==> src/rtl/johnson_phase_sequencer_if.sv <==
// ---------------------------------------------------------------------------
// johnson_phase_sequencer_if
//
// Bundles the control handshake and the phase outputs of the Johnson phase
// sequencer.  The master side (upstream control FSM) drives the requests;
// the slave side (the sequencer) drives status and phase outputs.
//
// Handshake semantics:
//   start/rotations : one-cycle request, accepted only while busy is 0 and
//                     rotations is non-zero; start while busy is 1 is ignored.
//                     There is no ready signal: !busy is the ready condition.
//   stop            : graceful stop request, meaningful only while busy is 1;
//                     the rotation in progress always completes.
//   done            : one-cycle pulse on the first cycle after busy falls at
//                     the normal end of a sequence (never after reset).
//
// Signals:
//   start, rotations, stop, step_en       master -> slave
//   busy, done, phase_valid, phase_idx,
//   phase_onehot, count, rot_left,
//   illegal_state, state_dbg               slave -> master
//   state_dbg exposes the FSM state (0 = IDLE, 1 = RUN).
// ---------------------------------------------------------------------------
interface johnson_phase_sequencer_if #(
  parameter int WIDTH = 4,
  parameter int CNT_W = 8
);
  localparam int NPH  = 2 * WIDTH;
  localparam int PH_W = $clog2(NPH);

  logic             start;
  logic [CNT_W-1:0] rotations;
  logic             stop;
  logic             step_en;

  logic             busy;
  logic             done;
  logic             phase_valid;
  logic [PH_W-1:0]  phase_idx;
  logic [NPH-1:0]   phase_onehot;
  logic [WIDTH-1:0] count;
  logic [CNT_W-1:0] rot_left;
  logic             illegal_state;
  logic             state_dbg;

  modport master (
    output start, rotations, stop, step_en,
    input  busy, done, phase_valid, phase_idx, phase_onehot, count,
           rot_left, illegal_state, state_dbg
  );

  modport slave (
    input  start, rotations, stop, step_en,
    output busy, done, phase_valid, phase_idx, phase_onehot, count,
           rot_left, illegal_state, state_dbg
  );
endinterface

==> src/rtl/johnson_phase_sequencer.sv <==
// ---------------------------------------------------------------------------
// johnson_phase_sequencer
//
// Steps a WIDTH-bit Johnson counter through a programmed number of full
// rotations (2*WIDTH phases each), decoding the counter into a phase index
// and a one-hot phase strobe for time-slotting a shared resource.
//
// Ports:
//   clk    - system clock, rising edge
//   rst_n  - asynchronous active-low reset
//   bus    - johnson_phase_sequencer_if.slave: start/rotations/stop/step_en
//            in; busy/done/phase_valid/phase_idx/phase_onehot/count/
//            rot_left/illegal_state/state_dbg out
//
// Optional feature (macro JOHNSON_SELF_CORRECT_EN):
//   When defined, any count value outside the 2*WIDTH legal Johnson states
//   is forced back to 0 on the next edge (in IDLE or RUN, regardless of
//   step_en) and illegal_state pulses for one cycle.  When undefined,
//   illegal_state is tied to 0.
// ---------------------------------------------------------------------------
module johnson_phase_sequencer #(
  parameter int WIDTH = 4,
  parameter int CNT_W = 8
) (
  input  logic                    clk,
  input  logic                    rst_n,
  johnson_phase_sequencer_if.slave bus
);
  localparam int NPH  = 2 * WIDTH;
  localparam int PH_W = $clog2(NPH);

  typedef enum logic {IDLE = 1'b0, RUN = 1'b1} state_t;

  state_t           state_q, state_d;
  logic [WIDTH-1:0] count_q, count_d;
  logic [WIDTH-1:0] count_step;
  logic [CNT_W-1:0] rot_q, rot_d;
  logic             stop_pend_q, stop_pend_d;
  logic             done_q, done_d;
  logic [PH_W:0]    pop;
  logic [PH_W-1:0]  idx;
  logic             at_last;
  logic             illegal;
  logic             busy;

  assign count_step = {~count_q[0], count_q[WIDTH-1:1]};

  always_comb begin
    pop = '0;
    for (int i = 0; i < WIDTH; i++) pop = pop + (PH_W+1)'(count_q[i]);
  end

  // Leading-ones states (MSB set) are phases 1..WIDTH; trailing-ones states
  // are phases WIDTH+1..NPH-1, counted down from NPH by the number of ones.
  always_comb begin
    if (count_q[WIDTH-1])  idx = pop[PH_W-1:0];
    else if (pop == '0)    idx = '0;
    else                   idx = PH_W'((PH_W+1)'(NPH) - pop);
  end

  assign at_last = (idx == PH_W'(NPH - 1));

`ifdef JOHNSON_SELF_CORRECT_EN
  logic [WIDTH-1:0] thermo;
  logic             illegal_q;

  // A legal state is a solid run of ones anchored at the MSB (leading) or at
  // the LSB (trailing); rebuild that pattern from the popcount and compare.
  always_comb begin
    if (count_q[WIDTH-1]) thermo = ~({WIDTH{1'b1}} >> pop);
    else                  thermo = {WIDTH{1'b1}} >> (WIDTH - int'(pop));
  end

  assign illegal = (count_q != thermo);

  always_ff @(posedge clk or negedge rst_n) begin
    if (!rst_n) illegal_q <= 1'b0;
    else        illegal_q <= illegal;
  end

  assign bus.illegal_state = illegal_q;
`else
  assign illegal           = 1'b0;
  assign bus.illegal_state = 1'b0;
`endif

  always_ff @(posedge clk or negedge rst_n) begin
    if (!rst_n) begin
      state_q     <= IDLE;
      count_q     <= '0;
      rot_q       <= '0;
      stop_pend_q <= 1'b0;
      done_q      <= 1'b0;
    end else begin
      state_q     <= state_d;
      count_q     <= count_d;
      rot_q       <= rot_d;
      stop_pend_q <= stop_pend_d;
      done_q      <= done_d;
    end
  end

  always_comb begin
    state_d     = state_q;
    count_d     = count_q;
    rot_d       = rot_q;
    stop_pend_d = stop_pend_q;
    done_d      = 1'b0;
    case (state_q)
      IDLE: begin
        if (bus.start && (bus.rotations != '0)) begin
          state_d     = RUN;
          rot_d       = bus.rotations;
          count_d     = '0;
          stop_pend_d = 1'b0;
        end else if (illegal) begin
          count_d = '0;
        end
      end
      RUN: begin
        if (bus.stop) stop_pend_d = 1'b1;
        // Correction takes priority over stepping so a corrupted state can
        // never be mistaken for the end of a rotation.
        if (illegal) begin
          count_d = '0;
        end else if (bus.step_en) begin
          if (at_last) begin
            count_d = '0;
            if ((rot_q == CNT_W'(1)) || stop_pend_q || bus.stop) begin
              state_d = IDLE;
              rot_d   = '0;
              done_d  = 1'b1;
            end else begin
              rot_d = rot_q - CNT_W'(1);
            end
          end else begin
            count_d = count_step;
          end
        end
      end
      default: state_d = IDLE;
    endcase
  end

  assign busy             = (state_q == RUN);
  assign bus.busy         = busy;
  assign bus.phase_valid  = busy;
  assign bus.phase_idx    = busy ? idx : '0;
  assign bus.phase_onehot = busy ? (NPH'(1) << idx) : '0;
  assign bus.count        = count_q;
  assign bus.rot_left     = rot_q;
  assign bus.done         = done_q;
  assign bus.state_dbg    = state_q;
endmodule

==> src/flat_wrapper.sv <==
// flat-port wrapper written by rule: the top's interface ports become plain ports
module johnson_phase_sequencer_flat 
#(
  parameter int WIDTH = 4,
  parameter int CNT_W = 8
)
  (clk, rst_n, bus_start, bus_rotations, bus_stop, bus_step_en, bus_busy, bus_done, bus_phase_valid, bus_phase_idx, bus_phase_onehot, bus_count, bus_rot_left, bus_illegal_state, bus_state_dbg);
  johnson_phase_sequencer_if #(.WIDTH(WIDTH), .CNT_W(CNT_W)) bus_i ();
  input  logic clk;
  input  logic rst_n;
  input wire logic [$bits(bus_i.start)-1:0] bus_start;
  input wire logic [$bits(bus_i.rotations)-1:0] bus_rotations;
  input wire logic [$bits(bus_i.stop)-1:0] bus_stop;
  input wire logic [$bits(bus_i.step_en)-1:0] bus_step_en;
  output wire logic [$bits(bus_i.busy)-1:0] bus_busy;
  output wire logic [$bits(bus_i.done)-1:0] bus_done;
  output wire logic [$bits(bus_i.phase_valid)-1:0] bus_phase_valid;
  output wire logic [$bits(bus_i.phase_idx)-1:0] bus_phase_idx;
  output wire logic [$bits(bus_i.phase_onehot)-1:0] bus_phase_onehot;
  output wire logic [$bits(bus_i.count)-1:0] bus_count;
  output wire logic [$bits(bus_i.rot_left)-1:0] bus_rot_left;
  output wire logic [$bits(bus_i.illegal_state)-1:0] bus_illegal_state;
  output wire logic [$bits(bus_i.state_dbg)-1:0] bus_state_dbg;
  assign bus_i.start = bus_start;
  assign bus_i.rotations = bus_rotations;
  assign bus_i.stop = bus_stop;
  assign bus_i.step_en = bus_step_en;
  assign bus_busy = bus_i.busy;
  assign bus_done = bus_i.done;
  assign bus_phase_valid = bus_i.phase_valid;
  assign bus_phase_idx = bus_i.phase_idx;
  assign bus_phase_onehot = bus_i.phase_onehot;
  assign bus_count = bus_i.count;
  assign bus_rot_left = bus_i.rot_left;
  assign bus_illegal_state = bus_i.illegal_state;
  assign bus_state_dbg = bus_i.state_dbg;
  johnson_phase_sequencer #(.WIDTH(WIDTH), .CNT_W(CNT_W)) u_core (.clk(clk), .rst_n(rst_n), .bus(bus_i));
endmodule
==> config.mk <==
export PLATFORM = asap7
export DESIGN_NAME = johnson_phase_sequencer_flat
export DESIGN_NICKNAME = d
export VERILOG_FILES = /design/src/rtl/johnson_phase_sequencer_if.sv /design/src/rtl/johnson_phase_sequencer.sv /design/src/flat_wrapper.sv
export SDC_FILE = /design/constraint.sdc
export NUM_CORES = 1
export LEC_CHECK = 0
export BUFFER_PORTS_ARGS = -buffer_cell BUFx2_ASAP7_75t_R
export CORE_MARGIN = 1.2
export CORE_UTILIZATION = 52
export CORNER = TC
export CTS_CLUSTER_DIAMETER = 20
export DETAILED_ROUTE_END_ITERATION = 8
export PLACE_DENSITY = 0.83
export SLEW_MARGIN = 20
export SYNTH_ARGS = -nofsm -noshare
export SYNTH_HDL_FRONTEND = slang
export SYNTH_SLANG_ARGS = --single-unit
==> constraint.sdc <==
# times in ps, capacitances in fF
create_clock -name clk -period 423 [get_ports clk]
set_input_delay 42.3 -clock clk [delete_from_list [all_inputs] [get_ports clk]]
set_output_delay 42.3 -clock clk [all_outputs]
set_load 1 [all_outputs]
### Word level (Yosys, flattened, before mapping)

Index checks and enable logic that the tools add are counted.

| word-level totals | value |
|---|---|
| register bits after elaboration | 15 |
| input bits | 13 |
| output and inout port bits | 28 |
| logic and storage cells | 52 |

| cells by class | value |
|---|---|
| $add $sub $neg | 5 |
| equality and inequality tests | 6 |
| shifts and indexed selects | 1 |
| multiplexer cells | 25 |
| bitwise operators | 2 |
| reduce and logical (&&, ||, !) cells | 8 |

Operators with widths:

| cell | number |
|---|---|
| 8-bit two-way mux | 5 |
| 8-bit case mux with 2 select lines | 1 |
| 4-bit two-way mux | 3 |
| 1-bit two-way mux | 10 |
| 3-bit two-way mux | 3 |
| 4-bit by 1-bit adder with 4-bit output | 2 |
| 8-bit by 1-bit == test with 1-bit output, second input constant | 1 |
| 4-bit case mux with 2 select lines | 1 |
| 8-bit nonzero test | 1 |
| 1-bit by 3-bit left shift with 8-bit output, first input constant | 1 |
| 8-bit by 1-bit subtractor with 8-bit output, second input constant | 1 |
| 2-bit != test, second input constant | 3 |
| 4-bit zero test | 1 |
| 1-bit case mux with 2 select lines | 2 |
| 2-bit AND reduction | 2 |
| 3-bit == test, second input constant | 1 |
| 3-bit AND reduction | 1 |
| 1-bit by 3-bit subtractor with 3-bit output, first input constant | 1 |
| 1-bit by 1-bit adder with 2-bit output | 1 |
| 1-bit logical OR | 2 |
| 2-bit by 1-bit != test with 1-bit output, second input constant | 1 |
| 1-bit NOT | 2 |
| 1-bit logical AND | 1 |

### Logic depth before layout (Yosys ltp)

Gate-level depths: netlist of run 1.

| depth | value |
|---|---|
| depth after elaboration | 10 |
| gate-level depth with buffers | 7 |
| depth with buffers taken out | 6 |

### Worst setup path before layout of run 1

Ideal clock, no wire load.

| timing | value |
|---|---|
| kind | flip-flop to flip-flop |
| start point | register u_core.count_q[1], in the netlist u_core.bus.count[1] |
| end point | register u_core.rot_q[0], in the netlist u_core.bus.rot_left[0] |
| setup time | 8.4 ps |
| arrival | 393.8 ps |
| data required time | 414.6 ps |
| path slack | 20.8 ps |
| stages on the path, launching flop included | 8 |
| path buffers | 1 |
| clock period less this slack | 402.2 ps |
| path through | DFFASRHQNx1 -> BUFx12f -> XNOR2x2 -> FAx1 -> NAND2x2 -> OR5x2 -> AO222x2 -> OA21x2 |

| between the ends | value |
|---|---|
| longest elaborated chain between the ends | 9 |
| elaborated cells on any way between the ends | 10 |
| classes of those cells | 4 x add/sub; 2 x eq/ne; 2 x mux; 2 x reduce/logical |

RTL lines:

| item | RTL line | source |
|---|---|---|
| start, declared | johnson_phase_sequencer.sv:35 | `logic [WIDTH-1:0] count_q, count_d;` |
| start signal, assigned | johnson_phase_sequencer.sv:96 | `count_q <= count_d;` |
| 1-bit by 1-bit adder with 2-bit output * | johnson_phase_sequencer.sv:50 | `for (int i = 0; i < WIDTH; i++) pop = pop + (PH_W+1)'(count_q[i]);` |
| 4-bit by 1-bit adder with 4-bit output * (2 in a row) | johnson_phase_sequencer.sv:50 |  |
| 1-bit by 3-bit subtractor with 3-bit output or 4-bit zero test (tied branches) | johnson_phase_sequencer.sv:58, johnson_phase_sequencer.sv:57 |  |
| 3-bit two-way mux | johnson_phase_sequencer.sv:57 | `else if (pop == '0) idx = '0;` |
| 3-bit two-way mux * | johnson_phase_sequencer.sv:56 | `if (count_q[WIDTH-1]) idx = pop[PH_W-1:0];` |
| 3-bit == test * | johnson_phase_sequencer.sv:61 | `assign at_last = (idx == PH_W'(NPH - 1));` |
| 2-bit != test (no source line) * | - |  |
| 3-bit AND reduction (no source line) * | - |  |
| end signal, assigned | johnson_phase_sequencer.sv:97 | `rot_q <= rot_d;` |
| end, declared | johnson_phase_sequencer.sv:37 | `logic [CNT_W-1:0] rot_q, rot_d;` |

Every way passes the cells marked *; elsewhere a longest branch is shown, timed or not.
A chain may end at the register's enable or synchronous reset.

### Worst setup path in the final report of run 1

| timing | value |
|---|---|
| start point | register u_core.count_q[3], in the netlist u_core.bus.count[3] |
| end point | output bus_phase_onehot[3] |

| between the ends | value |
|---|---|
| longest elaborated chain between the ends | 6 |
| elaborated cells on any way between the ends | 7 |
| classes of those cells | 2 x add/sub; 1 x shift; 3 x mux; 1 x reduce/logical |

RTL lines:

| item | RTL line | source |
|---|---|---|
| 4-bit by 1-bit adder with 4-bit output | johnson_phase_sequencer.sv:50 |  |
| 1-bit by 3-bit subtractor with 3-bit output or 4-bit zero test (tied branches) | johnson_phase_sequencer.sv:58, johnson_phase_sequencer.sv:57 |  |
| 3-bit two-way mux | johnson_phase_sequencer.sv:57 |  |
| 3-bit two-way mux * | johnson_phase_sequencer.sv:56 |  |
| 1-bit by 3-bit left shift with 8-bit output * | johnson_phase_sequencer.sv:149 | `assign bus.phase_onehot = busy ? (NPH'(1) << idx) : '0;` |
| 8-bit two-way mux * | johnson_phase_sequencer.sv:149 |  |
| end, declared | flat_wrapper.sv:19 | `output wire logic [$bits(bus_i.phase_onehot)-1:0] bus_phase_onehot;` |

Marked as above.

==> results.py, run 1 <==
metrics = {
    "grt": {
        "grt_pass1_vias": 1434,
        "grt_use_total_pct": 7.32,
        "grt_pass1_wl_um": 642,
        "gr-total-overflow": 0,
        "grt_max_degree": 18,
    },
    "worst_setup_path": {
        "crit_arrival_ps": 318,
        "timing.rr.end": "u_core.bus.rot_left[5]",
        "path_class": "flop to output port",
        "cpMaxStageDelayCell": "DFFASRHQNx1",
        "start_kind": "flop",
        "timing.rr.start": "u_core.bus.count[3]",
        "reg2reg_depth": 6,
        "path_max_fanout": 7,
        "critical_path_required_ps": 381,
        "endpoint_kind": "output port",
        "slowest_delay_ps": 98,
        "ff2ff_setup_slack_ps": 73,
        "crit_chain": "FAx1 > BUFx3 > INVx1 > OR3x1 > NOR2x1 > BUFx2",
    },
    "power_and_ir_drop": {
        "p_total_w": 0.000380,
        "ir_worst_vdd_v": 0.00819,
        "pwr_density_cell_nw_per_um2": 17400,
        "leakage_nw": 15.4,
    },
    "synthesis": {
        "synth_area_leader_cell": "DFFASRHQNx1",
        "yosys_warnings": 1,
        "async_flop_share_pct": 100,
        "ys_seq_area_share_pct": 32.3,
        "synthFlopType": "DFFASRHQNx1",
        "synth.top_cell.area_share_pct": 32.3,
        "synth.cell_area_um2": 17.6,
        "synth_cell_types": 37,
        "netlist_instances": 136,
        "synth_area_leaders": "DFFASRHQNx1 (32%), AO32x1 (9.3%), AO22x2 (5.8%)",
        "yosys_register_bits": 15,
        "syn_avg_cell_area_um2": 0.130,
    },
    "cells_and_area": {
        "final_core_util_pct": 66.6,
        "layout-drive-gt1-share_pct": 40.6,
        "n_fill_cell": 183,
        "finish.instance_area_um2": 21.8,
        "n_antenna_cell": 0,
        "syn_to_final_growth_pct": 23.8,
        "nets": 202,
        "final_cell_mix": "BUFx2 (44), INVx1 (21), DFFASRHQNx1 (15), TIEHIx1 (15), AO32x1 (14)",
        "final_common_cell": "BUFx2",
        "fin_cells": 229,
    },
    "hold_path": {
        "hp-class": "input port to flop",
        "whs_path_depth": 3,
        "holdCritStartpoint": "bus_start",
        "hold_end": "u_core.bus.busy",
    },
    "floorplanning": {
        "die_y_um": 8.22,
        "rows": 21,
        "io_pins": 41,
        "start_util_pct": 53.8,
        "dieArea_um2": 67.6,
        "core_area_um2": 32.8,
        "die_x_um": 8.22,
    },
    "clocking": {
        "cts_buffer_depth": 2,
        "cts_inserted_buffers": 3,
        "htreeDepth": 1,
        "ctsResizeCount": 0,
        "insertion_delay_ps": 43,
        "clkTransAtPathRegs_ps": 27,
        "cts_root_buf": "BUFx2",
        "cts_tree": "done",
        "cts.sinks": 15,
    },
    "timing": {
        "tightest_slew_ps": 127,
        "finClkSkew_ps": 3.60,
        "fin_crit_ps": 360,
        "finalSetupViolations": 0,
        "rsz0062_at_grt": "false",
        "max_freq_ghz": 2.78,
        "finalHoldViolations": 0,
        "fin_setup_tns_ps": 0,
        "max-slew-margin-rel_pct": 60.4,
        "period_share_pct": 85.1,
        "maxSlewViolCount": 0,
    },
    "run": {
        "maxCapViolCount": 0,
    },
    "detailed_routing": {
        "postRouteAntennaNets": 0,
        "m3WireLength_um": 187,
        "drt-pass1-iter-count": 4,
        "m2_length_um": 129,
        "first_iter_violations": 84,
        "wl_um": 396,
        "route.detailed.drc": 0,
        "via_count": 1549,
        "detail_route.vias_per_cell": 6.76,
        "wl_per_cell_um": 1.73,
        "dr_wl_m4_um": 47,
    },
    "place": {
        "portBuffers": 39,
        "placedCellCount": 224,
        "routabilityCongestion": 0.488,
        "placed_cell_area_um2": 21.5,
        "dp_hpwl_um": 311,
    },
    "run_status": {
        "status": "finished clean",
    },
}
==> worst max-delay path, delay by kind of cell, from the launching register on <==
family        cells  cell delay (ps)
buf+inv           3               72
fa+ha+maj         1               60
flops             1               98
simple gates      2               43
==> sequential cells by signal (all words and copies together) (netlist names) <==
register             flops
u_core.bus.busy          1
u_core.bus.rot_left      8
u_core.bus.done          1
u_core.stop_pend_q       1
u_core.bus.count         4
==> synthesized netlist by cell type (2+ instances only) <==
library cell  instances
INVx2                 2
OAI22x1               4
INVx1                21
NAND2x1               9
AO22x2                7
BUFx2                 6
OR3x1                 6
AND4x1                3
AND2x2                7
DFFASRHQNx1          15
AND3x2                2
AO32x1               14
NAND2x2               2
OR4x1                 2
BUFx6f                2
NOR2x1                5
OR5x1                 2
OAI21x1               4
AND3x1                4
OA21x2                2
==> what timing repair did <==
item	CTS	global route
hold buffers	0	1
setup buffers	0	0
hold endpoints to repair	0	3
setup endpoints to repair	0	0
==> worst max-delay path by stage <==
stage | from | to | slack [ps]
after floorplan | u_core.bus.count[1] | u_core.bus.rot_left[0] | 21
after global placement | u_core.bus.count[3] | u_core.bus.rot_left[6] | 84
after detailed placement | u_core.bus.count[3] | u_core.bus.rot_left[6] | 79
after CTS | u_core.bus.count[3] | bus_phase_onehot[3] | 62
after global routing | u_core.bus.count[3] | bus_phase_onehot[3] | 50
final | u_core.bus.count[3] | bus_phase_onehot[3] | 63
==> logic make-up (layout without fill, tap and decap cells) <==
kind of cell	Yosys count	in the layout	synth area share, %
DFF	15	15	32.3
adders and majority gates	1	1	1.16
buffers and inverters	34	71	12.7
AOI/OAI and AO/OA	34	34	24.8
xor gates and xnor gates	2	2	1.82
and+or+nand+nor	48	48	26.8
other	2	16	0.496
==> report_power, final <==
part,total [W],internal (W),switching (W)
logic,0.000272,0.000134,0.000138
clock network,0.0000228,0.00000962,0.0000132
registers,0.0000851,0.0000591,0.0000259
==> metal layers <==
metal  vias up  share of wire [%]  track usage [%]
M7           -                  0                0
M5           0                7.8             3.86
M1         570                  -                -
M3         150                 47             13.7
M4          35                 12             2.86
M6           0                  0                0
M2         794                 33             15.8
==> cell type report <==
class / instances / area, um^2 / share of cell area [%]
Multi-Input combinational cell: 85 / 9.62 / 44.1
Tie cell: 16 / 0.700 / 3.21
Timing Repair Buffer: 44 / 3.27 / 15.0
Sequential cell: 15 / 5.69 / 26.1
Tap cell: 42 / 1.22 / 5.61
Inverter: 23 / 1.04 / 4.74
Clock buffer: 4 / 0.292 / 1.34
==> metrics by stage <==
stage                     hold WS, ps  setup slack, ps
final                            14.0             63.1
after global routing             13.3             50.0
after CTS                       0.116             61.9
after detailed placement         52.4             78.8
after global placement           51.3             83.9
after floorplan                  21.1             20.8
Power figures use the tool's default switching activity.
==> run 2, diff against run 1 <==
- CTS_BUF_LIST: default -> BUFx16f_ASAP7_75t_R
==> run 2 against run 1 <==
Net effect:
- non-clock buffer count shrank 1
- utilization increased by 2.0 points
- highest routed layer unchanged
- total power grew 12%
- via count rose by 1.2%
- cell count decreased by 0.44%
- count of clock-buffer cells in the layout is 1 lower
- hold slack worse by 0.64 ps
- die area stayed put
==> results.py, run 2 (synthesis results as in run 1) <==
metrics = {
    "cells_and_area": {
        "n_antenna_cell": 0,
        "final_cell_mix": "BUFx2 (39), INVx1 (22), DFFASRHQNx1 (15), TIEHIx1 (15), AO32x1 (14)",
        "fin_cells": 228,
        "syn_to_final_growth_pct": 27.5,
        "nets": 201,
        "final_common_cell": "BUFx2",
        "multi_input_area_um2": 9.62,
        "finish.instance_area_um2": 22.5,
        "layout-drive-gt1-share_pct": 39.8,
        "n_fill_cell": 176,
        "seqCellArea_um2": 5.69,
        "largest_reg_flops": 8,
        "final_core_util_pct": 68.6,
    },
    "grt": {
        "grt_pass1_vias": 1430,
        "grt_max_degree": 18,
        "grt_pass1_wl_um": 653,
        "grt_use_total_pct": 7.52,
        "gr-total-overflow": 0,
    },
    "power_and_ir_drop": {
        "ir_worst_vdd_v": 0.0104,
        "pwr_density_cell_nw_per_um2": 18900,
        "leakage_nw": 16.7,
    },
    "worst_setup_path": {
        "path_class": "flop to flop",
        "path_common_cell": "NAND2x2",
        "crit_chain": "FAx1 > BUFx3 > NAND2x2 > OR5x2 > NAND2x2 > AO22x2",
        "start_kind": "flop",
        "critical_path_required_ps": 440,
        "cpMaxStageDelayCell": "DFFASRHQNx1",
        "endpoint_kind": "flop",
        "slowest_delay_ps": 93,
        "path_max_fanout": 9,
        "crit_arrival_ps": 364,
    },
    "floorplanning": {
        "die_x_um": 8.22,
        "rows": 21,
        "io_pins": 41,
        "start_util_pct": 53.8,
        "dieArea_um2": 67.6,
        "core_area_um2": 32.8,
        "die_y_um": 8.22,
    },
    "place": {
        "placed_cell_area_um2": 21.5,
        "placedCellCount": 224,
        "routabilityCongestion": 0.488,
        "dp_hpwl_um": 311,
        "portBuffers": 39,
    },
    "detailed_routing": {
        "first_iter_violations": 84,
        "wl_um": 398,
        "wl_per_cell_um": 1.75,
        "route.detailed.drc": 0,
        "via_count": 1567,
        "detail_route.vias_per_cell": 6.87,
        "postRouteAntennaNets": 0,
        "drt-pass1-iter-count": 3,
    },
    "timing": {
        "tightest_slew_ps": 126,
        "finalHoldViolations": 0,
        "max_freq_ghz": 2.88,
        "maxSlewViolCount": 0,
        "finalSetupViolations": 0,
        "rsz0062_at_grt": "false",
        "max-slew-margin-rel_pct": 60.7,
        "fin_crit_ps": 347,
        "period_share_pct": 82.1,
        "fin_setup_tns_ps": 0,
        "finClkSkew_ps": 2.10,
    },
    "clocking": {
        "cts_tree": "done",
        "cts-hold-fix-buffers": 0,
        "ctsResizeCount": 0,
        "htreeDepth": 1,
        "clkTransAtPathRegs_ps": 10,
        "cts_inserted_buffers": 3,
        "cts_root_buf": "BUFx16f",
        "insertion_delay_ps": 36,
        "postCtsSetupRepairBufs": 0,
        "cts_buffer_depth": 2,
        "cts.sinks": 15,
    },
    "run_status": {
        "status": "finished clean",
    },
    "hold_path": {
        "hp-class": "input port to asynchronous set/reset pin",
    },
    "run": {
        "maxCapViolCount": 0,
    },
}
run 2: cell types whose count changed in the layout (fill, tap and decap cells not counted), sizes merged:
cell  before  now
BUF       48   46
INV       23   24
run 2: metal layers:
metal	up-vias	track usage (%)	wire [um]
M1	568	-	-
M2	803	16.5	124
M3	162	13.8	188
M4	34	2.68	54
M5	0	4.24	31
M6	0	0	0
M7	-	0	0
run 2: worst paths after layout:
path | from | endpoint | slack, ps | cells after the start
min | rst_n | u_core.bus.rot_left[6] | 13 | 1
min reg2reg | u_core.stop_pend_q | u_core.stop_pend_q | 75 | 2
max | u_core.bus.count[3] | u_core.bus.rot_left[2] | 76 | 6
min in group clk | bus_start | u_core.bus.busy | 27 | 3
max in group asynchronous | rst_n | u_core.bus.rot_left[0] | 393 | 1
max reg2reg | u_core.bus.count[3] | u_core.bus.rot_left[2] | 76 | 6
run 2: layout make-up:
type	instances	area share, %
well taps	42	5.45
inverters	23	4.61
clock inverters	1	0.195
multi-input cells	85	42.8
repair buffers	43	14.2
clock buffers	3	4.28
flip-flops and latches	15	25.3
tie cells	16	3.11
run 2: report_power, final:
group	switching (W)	internal, W
Combinational	0.000139	0.000133
Sequential	0.0000262	0.0000598
Clock	0.0000174	0.0000494
run 2: stage by stage:
| step | setup WS (ps) | total power [W] | hold WS [ps] |
|---|---|---|---|
| after floorplan | 20.8 | 0.000299 | 21.1 |
| after global placement | 83.9 | 0.000354 | 51.3 |
| after detailed placement | 78.8 | 0.000357 | 52.4 |
| after CTS | 75.6 | 0.000425 | 15.0 |
| after global routing | 64.8 | 0.000444 | 14.8 |
| final | 75.9 | 0.000425 | 13.4 |
run 2: worst max-delay path: cells and delay by family (launching register included):
family                   cells  cell delay (ps)
AO/OA/AOI/OAI                1               29
adder cells (fa/ha/maj)      1               60
buffers and inverters        1               33
flip-flops                   1               93
AND/OR/NAND/NOR              3              111
==> run 3, diff against run 2 <==
- ABC_AREA: default -> 1
- CORE_UTILIZATION: 52 -> 53
- clock period: 423 -> 340 ps (I/O delays scaled with it)
==> run 3 against run 2 <==
Net effect:
- the run now ends with setup timing unresolved
- sequential power grew 37%
- register-to-register slack got worse by 72 ps
- sequential share of layout area is 3.3 points lower
- count of clock-buffer cells in the layout is the same
==> results.py, run 3 <==
metrics = {
    "worst_setup_path": {
        "path_max_fanout": 2,
        "timing.rr.end": "u_core.bus.rot_left[2]",
        "critical_path_required_ps": 306,
        "crit_arrival_ps": 322,
        "timing.rr.start": "u_core.bus.count[1]",
        "reg2reg_depth": 10,
        "start_kind": "flop",
        "ff2ff_setup_slack_ps": 4,
        "endpoint_kind": "output port",
        "path_class": "flop to output port",
    },
    "place": {
        "placed_cell_area_um2": 24.1,
        "portBuffers": 39,
        "routabilityCongestion": 0.519,
        "placedCellCount": 248,
        "dp_hpwl_um": 331,
    },
    "clocking": {
        "insertion_delay_ps": 36,
        "cts_buffer_depth": 2,
        "cts-hold-fix-buffers": 0,
        "cts.sinks": 15,
        "htreeDepth": 1,
        "cts_root_buf": "BUFx16f",
        "cts_inserted_buffers": 3,
        "cts_tree": "done",
        "clkTransAtPathRegs_ps": 9,
    },
    "synthesis": {
        "synth_area_leaders": "DFFASRHQNx1 (29%), AOI21x1 (13%), NOR2x1 (6.8%)",
        "synth.cell_area_um2": 19.3,
        "synth_common_cells": "AOI21x1 (22), INVx1 (21), DFFASRHQNx1 (15), NOR2x1 (15)",
        "synth_area_leader_cell": "DFFASRHQNx1",
        "synthFlopType": "DFFASRHQNx1",
        "async_flop_share_pct": 100,
        "ys_seq_area_share_pct": 29.5,
        "synth.top_cell.area_share_pct": 29.5,
        "syn_avg_cell_area_um2": 0.127,
        "synth_cell_types": 31,
        "yosys_warnings": 1,
        "yosys_register_bits": 15,
        "netlist_instances": 152,
        "yosysMostFrequentCell": "AOI21x1",
    },
    "detailed_routing": {
        "drt-pass1-iter-count": 3,
        "postRouteAntennaNets": 0,
        "wl_per_cell_um": 1.59,
        "route.detailed.drc": 0,
        "first_iter_violations": 16,
        "detail_route.vias_per_cell": 5.82,
        "wl_um": 410,
        "via_count": 1502,
    },
    "timing": {
        "setup_ws_ps": -16.1,
        "finClkSkew_ps": 1.29,
        "maxSlewViolCount": 0,
        "rsz0062_at_grt": "true",
        "max-slew-margin-rel_pct": 53.1,
        "finalHoldViolations": 0,
        "tightest_slew_ps": 150,
        "fin_crit_ps": 356,
        "finalSetupViolations": 3,
        "max_freq_ghz": 2.81,
        "period_share_pct": 105,
    },
    "cells_and_area": {
        "syn_to_final_growth_pct": 33.9,
        "final_core_util_pct": 76.7,
        "n_antenna_cell": 0,
        "finish.instance_area_um2": 25.8,
        "largest_reg_flops": 8,
        "final_common_cell": "BUFx2",
        "layout-drive-gt1-share_pct": 39.8,
        "final_cell_mix": "BUFx2 (31), INVx1 (22), AOI21x1 (22)",
        "nets": 231,
        "fin_cells": 258,
    },
    "floorplanning": {
        "dieArea_um2": 71.1,
        "rows": 21,
        "io_pins": 41,
        "start_util_pct": 57.3,
        "core_area_um2": 33.7,
        "die_y_um": 8.43,
        "die_x_um": 8.43,
    },
    "power_and_ir_drop": {
        "ir_worst_vdd_v": 0.00813,
        "pwr_density_cell_nw_per_um2": 28000,
        "leakage_nw": 19.9,
        "p_total_w": 0.000724,
    },
    "grt": {
        "gr-total-overflow": 0,
        "grt_max_degree": 16,
        "grt_use_total_pct": 7.54,
        "grt_pass1_vias": 1581,
        "grt_pass1_wl_um": 682,
    },
    "run": {
        "maxCapViolCount": 0,
    },
    "run_status": {
        "failed_checks": "setup timing",
        "status": "complete, but fails checks",
    },
    "hold_path": {
        "hp-class": "input port to asynchronous set/reset pin",
    },
}
[run 3: per-layer routing]
| layer | share of wire, % | vias up | GRT usage (%) | wire [um] |
|---|---|---|---|---|
| M6 | 0 | 0 | 0 | 0 |
| M7 | 0 | - | 0 | 0 |
| M1 | - | 588 | - | - |
| M4 | 8.3 | 24 | 2.39 | 34 |
| M3 | 53 | 72 | 17.2 | 219 |
| M5 | 5.4 | 0 | 2.74 | 22 |
| M2 | 32 | 818 | 14.2 | 132 |
[run 3: what timing repair did]
item	4_1_cts	5_1_grt
setup buffers	5	1
resized for setup	4	7
pin swaps	4	3
endpoints found under the setup margin	6	16
[run 3: cell type report]
type	instances	area [um^2]
Multi-Input combinational cell	103	11.6
Tap cell	42	1.22
Sequential cell	15	5.69
Inverter	24	1.14
Fill cell	187	7.84
Clock inverter	1	0.0437
Tie cell	16	0.700
Timing Repair Buffer	54	4.45
Clock buffer	3	0.962
[run 3: how the worst max path moves through the flow]
stage / startpoint / endpoint / depth (start not counted)
2_1_floorplan: u_core.bus.count[0] / u_core.bus.count[1] / 9
3_3_place_gp: u_core.bus.count[1] / u_core.bus.rot_left[1] / 9
3_5_place_dp: u_core.bus.count[1] / u_core.bus.rot_left[2] / 9
4_1_cts: u_core.bus.count[1] / bus_phase_onehot[2] / 9
5_1_grt: u_core.bus.count[1] / bus_phase_onehot[7] / 9
6_report: u_core.bus.count[1] / bus_phase_onehot[2] / 9
[run 3: critical path, stage by stage (launching register included)]
cell and delay (ps):
DFFASRHQNx1 65, NOR2x1 19, INVx1 15, NAND2x1 17, FAx1 57, BUFx3 32
AO21x1 22, AO21x1 28, NOR2x1 13, BUFx3 17
[run 3: cells by family (layout without fill, tap and decap cells)]
family                   after synthesis  in the layout  share of synthesized area (%)
other                                  2             16                          0.454
AO/OA/AOI/OAI                         39             39                           23.6
buffers and inverters                 32             82                           9.75
AND/OR/NAND/NOR                       58             58                           31.5
XOR/XNOR                               5              5                           4.16
adder cells (fa/ha/maj)                1              1                           1.06
flip-flops                            15             15                           29.5
[run 3: report_power, final]
part / switching, W / internal [W]
clock: 0.0000227 / 0.0000615
sequential: 0.0000278 / 0.0000898
combinational: 0.000276 / 0.000246
[run 3: metrics by stage]
step | worst slack [ps] | TNS (ps) | hold WS (ps)
2_1_floorplan | -54.2 | -681 | 12.8
3_3_place_gp | 13.3 | 0 | 43.4
3_5_place_dp | 2.31 | 0 | 44.1
4_1_cts | -13.6 | -39.0 | 6.57
5_1_grt | -28.8 | -182 | 7.60
6_report | -16.1 | -45.3 | 5.69
